## config.mk

```make
export PLATFORM = asap7
export DESIGN_NAME = collision_scheduler
export DESIGN_NICKNAME = d
export VERILOG_FILES = /design/src/rtl/collision_scheduler.sv
export SDC_FILE = /design/constraint.sdc
export NUM_CORES = 1
export LEC_CHECK = 0
export ABC_AREA = 1
export BUFFER_PORTS_ARGS = -buffer_cell BUFx2_ASAP7_75t_R
export CORE_MARGIN = 2
export CORE_UTILIZATION = 30
export CORNER = TC
export CTS_CLUSTER_SIZE = 10
export DETAILED_ROUTE_END_ITERATION = 8
export HOLD_SLACK_MARGIN = 10.0
export PLACE_DENSITY_LB_ADDON = 0.08
export SLEW_MARGIN = 10
export SYNTH_ARGS = -nofsm -noshare
export SYNTH_HDL_FRONTEND = slang
export SYNTH_SLANG_ARGS = --single-unit
export TNS_END_PERCENT = 30
```

## constraint.sdc

```tcl
# times in ps, capacitances in fF
create_clock -name clk -period 1210 [get_ports clk]
set_input_delay 181.5 -clock clk [delete_from_list [all_inputs] [get_ports clk]]
set_output_delay 181.5 -clock clk [all_outputs]
set_load 3 [all_outputs]
```

## src/rtl/collision_scheduler.sv

```systemverilog
// collision_scheduler
// Shares one collision resolver across ENTITIES game objects. Each simulation
// tick freezes a snapshot of every entity and runs one resolver job per active
// slot in index order. The collected flags are published together with a
// single-cycle strobe.
module collision_scheduler #(
  parameter int ENTITIES = 4,
  parameter int TIMEOUT  = 64
) (
  input  logic                    clk,
  input  logic                    rst,
  input  logic                    sim_clk,
  input  logic [32*ENTITIES-1:0]  ent_state,
  input  logic [ENTITIES-1:0]     ent_active,
  output logic                    res_en,
  output logic [31:0]             res_state,
  input  logic                    res_valid,
  input  logic [3:0]              res_col,
  output logic [4*ENTITIES-1:0]   col_out,
  output logic                    col_strobe,
  output logic [ENTITIES-1:0]     fault,
  output logic                    overrun,
  output logic                    busy
);

  localparam int IDX_W = (ENTITIES > 1) ? $clog2(ENTITIES) : 1;
  localparam int CNT_W = $clog2(TIMEOUT);

  localparam logic [2:0] IDLE    = 3'd0;
  localparam logic [2:0] SELECT  = 3'd1;
  localparam logic [2:0] LAUNCH  = 3'd2;
  localparam logic [2:0] WAIT    = 3'd3;
  localparam logic [2:0] RELEASE = 3'd4;
  localparam logic [2:0] COMMIT  = 3'd5;

  logic                   s1;
  logic                   s2;
  logic                   s3;
  logic [1:0]             sync_primed;
  logic                   frame_start;

  logic [2:0]             state;
  logic [ENTITIES-1:0]    pending;
  logic [IDX_W-1:0]       idx;
  logic [IDX_W-1:0]       low_idx;
  logic [CNT_W-1:0]       cnt;
  logic [32*ENTITIES-1:0] snap;
  logic [4*ENTITIES-1:0]  col_shadow;
  logic [ENTITIES-1:0]    fault_shadow;

  // Synchronize the tick; s3 is forced high until s2 carries a real sample,
  // so a tick that is already high at reset release never looks like an edge.
  always_ff @(posedge clk or posedge rst) begin
    if (rst) begin
      s1          <= 1'b0;
      s2          <= 1'b0;
      s3          <= 1'b1;
      sync_primed <= 2'b00;
    end else begin
      s1          <= sim_clk;
      s2          <= s1;
      sync_primed <= {sync_primed[0], 1'b1};
      s3          <= sync_primed[1] ? s2 : 1'b1;
    end
  end

  assign frame_start = s2 & ~s3;
  assign busy        = (state != IDLE);

  // Lowest pending slot wins, giving index-order scheduling.
  always_comb begin
    low_idx = '0;
    for (int i = ENTITIES - 1; i >= 0; i--) begin
      if (pending[i]) low_idx = IDX_W'(i);
    end
  end

  // A tick that lands mid-frame is dropped and only reported.
  always_ff @(posedge clk or posedge rst) begin
    if (rst) overrun <= 1'b0;
    else     overrun <= frame_start && (state != IDLE);
  end

  // Frame sequencer: snapshot, per-slot launch/wait/release, then publish.
  always_ff @(posedge clk or posedge rst) begin
    if (rst) begin
      state        <= IDLE;
      pending      <= '0;
      idx          <= '0;
      cnt          <= '0;
      snap         <= '0;
      col_shadow   <= '0;
      fault_shadow <= '0;
      res_en       <= 1'b0;
      res_state    <= '0;
      col_out      <= '0;
      fault        <= '0;
      col_strobe   <= 1'b0;
    end else begin
      col_strobe <= 1'b0;
      case (state)
        IDLE: begin
          if (frame_start) begin
            snap         <= ent_state;
            pending      <= ent_active;
            col_shadow   <= '0;
            fault_shadow <= '0;
            state        <= (ent_active != '0) ? SELECT : COMMIT;
          end
        end
        SELECT: begin
          idx   <= low_idx;
          state <= LAUNCH;
        end
        LAUNCH: begin
          res_state <= snap[32*int'(idx) +: 32];
          res_en    <= 1'b1;
          cnt       <= '0;
          state     <= WAIT;
        end
        WAIT: begin
          if (res_valid) begin
            col_shadow[4*int'(idx) +: 4] <= res_col;
            res_en                       <= 1'b0;
            pending[idx]                 <= 1'b0;
            state                        <= RELEASE;
          end else if (cnt == CNT_W'(TIMEOUT - 1)) begin
            fault_shadow[idx] <= 1'b1;
            res_en            <= 1'b0;
            pending[idx]      <= 1'b0;
            state             <= RELEASE;
          end else begin
            cnt <= cnt + 1'b1;
          end
        end
        RELEASE: begin
          if (!res_valid) state <= (pending != '0) ? SELECT : COMMIT;
        end
        COMMIT: begin
          col_out    <= col_shadow;
          fault      <= fault_shadow;
          col_strobe <= 1'b1;
          state      <= IDLE;
        end
        default: state <= IDLE;
      endcase
    end
  end

endmodule

```

## asap7_excerpts/config.mk

```make
# Excerpt of asap7/config.mk
# The design's config.mk overrides what is set with ?=.
export DONT_USE_CELLS          = *x1p*_ASAP7* *xp*_ASAP7*
export DONT_USE_CELLS          += SDF* ICG*
export MIN_ROUTING_LAYER       ?= M2
export MIN_CLK_ROUTING_LAYER   ?= M4
export MAX_ROUTING_LAYER       ?= M7
```

## asap7_excerpts/tech.lef

```lef
# Excerpt of asap7/lef/asap7_tech_1x_201209.lef
LAYER M1
  TYPE ROUTING ;
  DIRECTION VERTICAL ;
  PITCH 0.036 ;
  WIDTH 0.018 ;
END M1
LAYER M2
  TYPE ROUTING ;
  DIRECTION HORIZONTAL ;
  WIDTH 0.018 ;
  PITCH 0.045 0.036 ;
END M2
LAYER M3
  TYPE ROUTING ;
  DIRECTION VERTICAL ;
  PITCH 0.036 ;
  WIDTH 0.018 ;
END M3
LAYER M4
  TYPE ROUTING ;
  DIRECTION HORIZONTAL ;
  PITCH 0.048 ;
  WIDTH 0.024 ;
END M4
LAYER M5
  TYPE ROUTING ;
  DIRECTION VERTICAL ;
  PITCH 0.048 ;
  WIDTH 0.024 ;
END M5
LAYER M6
  TYPE ROUTING ;
  DIRECTION HORIZONTAL ;
  PITCH 0.064 ;
  WIDTH 0.032 ;
END M6
LAYER M7
  TYPE ROUTING ;
  DIRECTION VERTICAL ;
  PITCH 0.064 ;
  WIDTH 0.032 ;
  TYPE ROUTING ;
  DIRECTION VERTICAL ;
END M7
# Excerpt of asap7/lef/asap7sc7p5t_28_R_1x_220121a.lef
SITE asap7sc7p5t
  CLASS CORE ;
  SIZE 0.054 BY 0.270 ;
END asap7sc7p5t
```

## asap7_excerpts/setRC.tcl

```tcl
# Excerpt of asap7/setRC.tcl
# Resistance in kohm and capacitance in fF, per um of wire. Final timing uses extracted values instead.
set_layer_rc -layer M2 -resistance 4.62311E-02 -capacitance 1.84542E-01
set_layer_rc -layer M3 -resistance 3.63251E-02 -capacitance 1.53955E-01
set_layer_rc -layer M4 -resistance 2.03083E-02 -capacitance 1.89434E-01
set_layer_rc -layer M5 -resistance 1.93005E-02 -capacitance 1.71593E-01
set_layer_rc -layer M6 -resistance 1.18619E-02 -capacitance 1.76146E-01
set_layer_rc -layer M7 -resistance 1.25311E-02 -capacitance 1.47030E-01
set_wire_rc -signal -resistance 3.23151E-02 -capacitance 1.73323E-01
set_wire_rc -clock -resistance 5.13971E-02 -capacitance 1.44549E-01
```

## asap7_excerpts/cells.lib

```liberty
/* Parts of the Liberty data used for synthesis and timing (excerpt, values as in the source).
   Cells: for some kinds of gate, the type with the most instances after synthesis. Some cells of
   the worst setup path after layout are included. Some of that path's arcs have their delay table,
   with only the index points near the path's slews and loads. Units and nominal conditions, the
   same in each file, are given once. Everything else is left out. */
/* asap7/lib/NLDM/asap7sc7p5t_AO_RVT_TT_nldm_211120.lib.gz */
library (asap7sc7p5t_AO_RVT_TT_nldm_211120) {
  delay_model : table_lookup;
  capacitive_load_unit (1,ff);
  leakage_power_unit : "1pW";
  time_unit : "1ps";
  voltage_unit : "1V";
  input_threshold_pct_fall : 50;
  input_threshold_pct_rise : 50;
  nom_temperature : 25;
  nom_voltage : 0.7;
  output_threshold_pct_fall : 50;
  output_threshold_pct_rise : 50;
  slew_lower_threshold_pct_fall : 10;
  slew_lower_threshold_pct_rise : 10;
  slew_upper_threshold_pct_fall : 90;
  slew_upper_threshold_pct_rise : 90;
  operating_conditions (PVT_0P7V_25C) {
    process : 1;
    temperature : 25;
    voltage : 0.7;
  }
  cell (AO21x1_ASAP7_75t_R) {
    area : 0.08748;
    leakage_power () {
      value : 121.333;
    }
    pin (Y) {
      direction : output;
      function : "(A1 * A2) + (B)";
    }
    pin (A1) {
      direction : input;
      capacitance : 0.556025;
    }
    pin (A2) {
      direction : input;
      capacitance : 0.57002;
    }
    pin (B) {
      direction : input;
      capacitance : 0.570737;
    }
  }
}
/* asap7/lib/NLDM/asap7sc7p5t_INVBUF_RVT_TT_nldm_220122.lib.gz */
library (asap7sc7p5t_INVBUF_RVT_TT_nldm_211120) {
  lu_table_template (delay_template_7x7_x1) {
    variable_1 : input_net_transition;
    variable_2 : total_output_net_capacitance;
  }
  cell (INVx1_ASAP7_75t_R) {
    area : 0.04374;
    pin (Y) {
      direction : output;
      function : "!A";
      timing () {
        related_pin : "A";
        timing_sense : negative_unate;
        timing_type : combinational;
        cell_fall (delay_template_7x7_x1) {
          index_1 ("160, 320");
          index_2 ("11.52, 23.04");
          values ( \
            "92.1292, 134.491", \
            "124.678, 182.428" \
          );
        }
      }
    }
    pin (A) {
      direction : input;
      capacitance : 0.619928;
    }
  }
}
/* asap7/lib/NLDM/asap7sc7p5t_SEQ_RVT_TT_nldm_220123.lib */
library (asap7sc7p5t_SEQ_RVT_TT_nldm_220123) {
  lu_table_template (delay_template_7x7) {
    variable_1 : input_net_transition;
    variable_2 : total_output_net_capacitance;
  }
  cell (DFFASRHQNx1_ASAP7_75t_R) {
    area : 0.37908;
    leakage_power () {
      value : 288.555;
    }
    pin (QN) {
      direction : output;
      function : "IQN";
      timing () {
        related_pin : "CLK";
        timing_sense : non_unate;
        timing_type : rising_edge;
        cell_rise (delay_template_7x7) {
          index_1 ("10, 20");
          index_2 ("5.76, 11.52, 23.04, 46.08");
          values ( \
            "80.8384, 105.117, 151.12, 242.151", \
            "84.197, 108.496, 154.343, 245.679" \
          );
        }
      }
    }
    pin (CLK) {
      direction : input;
      capacitance : 0.462899;
    }
    pin (D) {
      direction : input;
      capacitance : 0.561679;
    }
    pin (RESETN) {
      direction : input;
      capacitance : 0.73979;
    }
    pin (SETN) {
      direction : input;
      capacitance : 1.07945;
    }
    ff (IQN,IQNN) {
      clear : "!SETN";
      clocked_on : "CLK";
      next_state : "!D";
      preset : "!RESETN";
    }
  }
}
/* asap7/lib/NLDM/asap7sc7p5t_SIMPLE_RVT_TT_nldm_211120.lib.gz */
library (asap7sc7p5t_SIMPLE_RVT_TT_nldm_211120) {
  lu_table_template (delay_template_7x7_x1) {
    variable_1 : input_net_transition;
    variable_2 : total_output_net_capacitance;
  }
  cell (NAND2x1_ASAP7_75t_R) {
    area : 0.08748;
    pin (Y) {
      direction : output;
      function : "(!A) + (!B)";
      timing () {
        related_pin : "A";
        timing_sense : negative_unate;
        timing_type : combinational;
        cell_rise (delay_template_7x7_x1) {
          index_1 ("80, 160");
          index_2 ("5.76, 11.52");
          values ( \
            "58.3469, 81.6269", \
            "80.4883, 110.823" \
          );
        }
      }
    }
    pin (A) {
      direction : input;
      capacitance : 0.990183;
    }
    pin (B) {
      direction : input;
      capacitance : 0.990331;
    }
  }
  cell (NOR2x1_ASAP7_75t_R) {
    area : 0.08748;
    leakage_power () {
      value : 82.0628;
    }
    pin (Y) {
      direction : output;
      function : "(!A * !B)";
      timing () {
        related_pin : "B";
        timing_sense : negative_unate;
        timing_type : combinational;
        cell_fall (delay_template_7x7_x1) {
          index_1 ("20, 40");
          index_2 ("0.72, 1.44");
          values ( \
            "11.6821, 14.8341", \
            "15.2783, 19.5744" \
          );
        }
      }
    }
    pin (A) {
      direction : input;
      capacitance : 1.00136;
    }
    pin (B) {
      direction : input;
      capacitance : 1.01718;
    }
  }
}
```

The excerpt's cells in the synthesized netlist
Cells by type: DFFASRHQNx1 (number 223, area 84.535 um2); NOR2x1 (number 187, area 16.359 um2); AO21x1 (number 153, area 13.384 um2); INVx1 (number 146, area 6.386 um2); NAND2x1 (number 38, area 3.324 um2); other types (24) (number 361, area 36.392 um2); all cells (number 1108, area 160.380 um2).

Slew, load and delay along the final worst setup path
With extracted wires. A load is pins plus wire; the timer also models wire resistance, so a delay can differ from the table's value at that load.

Kind: register to register. Clock arrival at the launching flip-flop: 92.5 ps.

Arc by arc: DFFASRHQNx1 (timing arc CLK -> QN, edges rise -> rise, input wire delay 0.0 ps, input slew 11.7 ps, load capacitance 21.82 fF, cell delay 143.5 ps, output arrival 236.0 ps); INVx1 (timing arc A -> Y, edges rise -> fall, input wire delay 1.6 ps, input slew 212.0 ps, load capacitance 17.66 fF, cell delay 125.2 ps, output arrival 362.8 ps); NOR2x1 (timing arc B -> Y, edges fall -> rise, input wire delay 0.4 ps, input slew 171.5 ps, load capacitance 12.78 fF, cell delay 104.7 ps, output arrival 468.0 ps); INVx2 (timing arc A -> Y, edges rise -> fall, input wire delay 0.6 ps, input slew 149.4 ps, load capacitance 18.61 fF, cell delay 74.3 ps, output arrival 542.8 ps); NAND2x1 (timing arc A -> Y, edges fall -> rise, input wire delay 7.3 ps, input slew 107.8 ps, load capacitance 6.03 fF, cell delay 67.0 ps, output arrival 617.1 ps); OAI21x1 (timing arc B -> Y, edges rise -> fall, input wire delay 0.4 ps, input slew 95.8 ps, load capacitance 4.40 fF, cell delay 41.8 ps, output arrival 659.3 ps); NOR2x1 (timing arc B -> Y, edges fall -> rise, input wire delay 0.2 ps, input slew 54.1 ps, load capacitance 1.19 fF, cell delay 20.6 ps, output arrival 680.0 ps); NOR2x1 (timing arc B -> Y, edges rise -> fall, input wire delay 0.1 ps, input slew 25.2 ps, load capacitance 0.66 fF, cell delay 12.3 ps, output arrival 692.4 ps).

Data arrival time: 692.5 ps. Data required time: 1291.6 ps. Path slack: 599.1 ps.

==> flow_metrics.env <==
export IMPL_wl_m2_mm=1.706
export IMPL_power_mw=1.120
export IMPL_multi_input_area_um2=63.69
export IMPL_fillers=2715
export IMPL_synth_largest_area_cell="DFFASRHQNx1"
export IMPL_crit_path_start="idx[1]"
export IMPL_ys_seq_area_share_pct=52.71
export IMPL_r2r_start="idx[1]"
export IMPL_fmax_mhz=1637
export IMPL_grt_use_total_pct=6.765
export IMPL_layout_nets=1637
export IMPL_synth_ff_type="DFFASRHQNx1"
export IMPL_synthesis_area_um2=160.4
export IMPL_clk_latency_ps=94
export IMPL_p_leak_nw=124.0
export IMPL_die_area_um2=735.5
export IMPL_period_share_pct=50.49
export IMPL_peakVddDrop_mv=1.195
export IMPL_synth_compound_area_share_pct=19.44
export IMPL_hold_viol=0
export IMPL_cts_clk_slew_worst_paths_ps=12
export IMPL_viasPerCell=6.566
export IMPL_crit_chain="INVx1, NOR2x1, INVx2, NAND2x1, OAI21x1, NOR2x1, NOR2x1"
export IMPL_wl_m4_um=360
export IMPL_core_rowCount=85
export IMPL_grt_max_degree=138
export IMPL_yosysTopAreaCellShare_pct=52.71
export IMPL_dr_pass1_iters=4
export IMPL_final_antenna_net_count=0
export IMPL_grt_setup_unrepaired="false"
export IMPL_dp_hpwl_mm=3.030
export IMPL_cp_top_family="simple AND/OR/NAND/NOR gates"
export IMPL_postCtsSetupBuffers=0
export IMPL_start_kind="register"
export IMPL_finalMaxSlewViolations=0
export IMPL_core_area_um2=529.2
export IMPL_dp_cells=1637
export IMPL_seq_area_um2=84.53
export IMPL_cts_htree_levels=1
export IMPL_synth_simple_gate_area_share_pct=20.07
export IMPL_cp_max_fo=29
export IMPL_top_layer_used="M5"
export IMPL_die_y_um=27.12
export IMPL_ys_async_sr_fraction_pct=100.0
export IMPL_finalCriticalPeriod_ps=610.9
export IMPL_worstMarginPinSlew_ps=279.5
export IMPL_worst_slack_ps=599.1
export IMPL_numCtsBuffers=26
export IMPL_syn_to_final_growth_pct=20.96
export IMPL_p_per_area_mw_per_mm2=5771
export IMPL_setup_viol=0
export IMPL_crit_path_top_delay_cell="DFFASRHQNx1"
export IMPL_max_stage_delay_ps=143
export IMPL_overflow=0
export IMPL_ys_seq_elements=223
export IMPL_status="completed"
export IMPL_slew_headroom_pct=12.66
export IMPL_ios=196
export IMPL_dp_slack_ps=599.4
export IMPL_start_util_pct=30.31
export IMPL_cp_common_cell="NOR2x1"
export IMPL_avgSynthCellArea_um2=0.1447
export IMPL_critical_path_class="register to register"
export IMPL_min_delay_start="sync_primed[0]"
export IMPL_holdBufCountCts=0
export IMPL_skew_ps=8.395
export IMPL_clkSinkCount=223
export IMPL_gp_congestion=0.5453
export IMPL_grt_pass1_wl_mm=6.209
export IMPL_drc=0
export IMPL_finalNonFillerCells=1667
export IMPL_cp_end_kind="register"
export IMPL_yosysUniqueCellTypes=29
export IMPL_required_ps=1292
export IMPL_synth_most_common_cell="DFFASRHQNx1"
export IMPL_routed_wl_mm=4.223
export IMPL_synth_comb_area_leader="simple AND/OR/NAND/NOR gates"
export IMPL_fin_area_um2=194.0
export IMPL_synth_xor_area_share_pct=0.2000
export IMPL_routed_wl_m3_mm=1.938
export IMPL_drive_gt1_share_pct=19.04
export IMPL_grt_pass1_vias=10183
export IMPL_cts_resized_gates=0
export IMPL_tns_ps=0
export IMPL_yosys_top_cells_area="DFFASRHQNx1 (53%), NOR2x1 (10%), AO21x1 (8.3%)"
export IMPL_die_width_um=27.12
export IMPL_fin_util_pct=36.66
export IMPL_initialDrtViolationCount=293
export IMPL_hp_class="register to register"
export IMPL_wire_per_inst_um=2.533
export IMPL_crit_arrival_ps=692
export IMPL_synthAdderAreaFrac_pct=0
export IMPL_cts_tree="done"
export IMPL_postSynthCellCount=1108
export IMPL_yosysWarnings=1
export IMPL_cp_num_buf_inv=2
export IMPL_netlist_top_cells_count="DFFASRHQNx1 (223), NOR2x1 (187), AO21x1 (153)"
export IMPL_antennaDiodeCount=0
export IMPL_maxCapViolations=0
export IMPL_whs_ps=42.23
export IMPL_r2r_setup_slack_ps=599
export IMPL_cts_root_buf="BUFx8"
export IMPL_dr_total_vias=10946
export IMPL_place_area_um2=184.8
export IMPL_clockBufferDepth=3
export IMPL_port_buffers=195
## worst paths after layout
check,cells past startpoint,endpoint
worst max-delay path,7,col_shadow[5]
worst min-delay path,1,sync_primed[1]
worst max register to register,7,col_shadow[5]
worst min register to register,1,sync_primed[1]
max in group asynchronous,4,s3
min in group asynchronous,3,snap[44]
## power breakdown
| group | internal, mW | switching, mW |
|---|---|---|
| registers | 0.353 | 0.0685 |
| logic | 0.197 | 0.269 |
| clock network | 0.144 | 0.0886 |
## placed cells by master, fill, tap and decap left out, types with 2 or more instances in the layout
cell           n
TIEHIx1      224
DFFASRHQNx1  223
BUFx2        195
NOR2x1       187
AO21x1       153
INVx1        145
AND3x1        74
AOI21x1       51
OR3x1         44
NAND2x1       38
OAI21x1       36
OA21x2        35
BUFx16f       24
AO22x1        11
OAI22x1        9
AOI22x1        9
BUFx3          6
NAND3x1        5
INVx2          5
AND2x2         5
BUFx8          3
NOR3x1         2
BUFx24         2
## sequential cells by signal (all words and copies together), names as in the netlist, 2 cells and up
name          cells
cnt               6
col_out          16
col_shadow       16
fault             4
fault_shadow      4
idx               2
pending           4
res_state        32
snap            128
state             3
sync_primed       2
## cell type report
type / instances / share of cell area, %
Clock buffer: 27 / 4.239
Sequential cell: 223 / 43.57
Clock inverter: 1 / 0.06012
Tap cell: 170 / 2.555
Timing Repair Buffer: 205 / 8.229
Multi-Input combinational cell: 666 / 32.83
Tie cell: 224 / 5.050
Inverter: 151 / 3.465
## cells by family (layout without fill, tap and decap cells)
| kind of cell | count (synthesis) | count (layout) |
|---|---|---|
| simple gates | 360 | 360 |
| other cells | 1 | 224 |
| compound gates | 304 | 304 |
| buf+inv | 218 | 384 |
| flops | 223 | 223 |
| xor+xnor | 2 | 2 |
## metal layers
layer  global-route usage (%)  up-vias
M1                          -     4117
M2                      15.40     6178
M3                      13.03      500
M4                      2.765      151
M5                      1.989        0
M6                          0        0
M7                          0        -
Power figures use the tool's default switching activity.
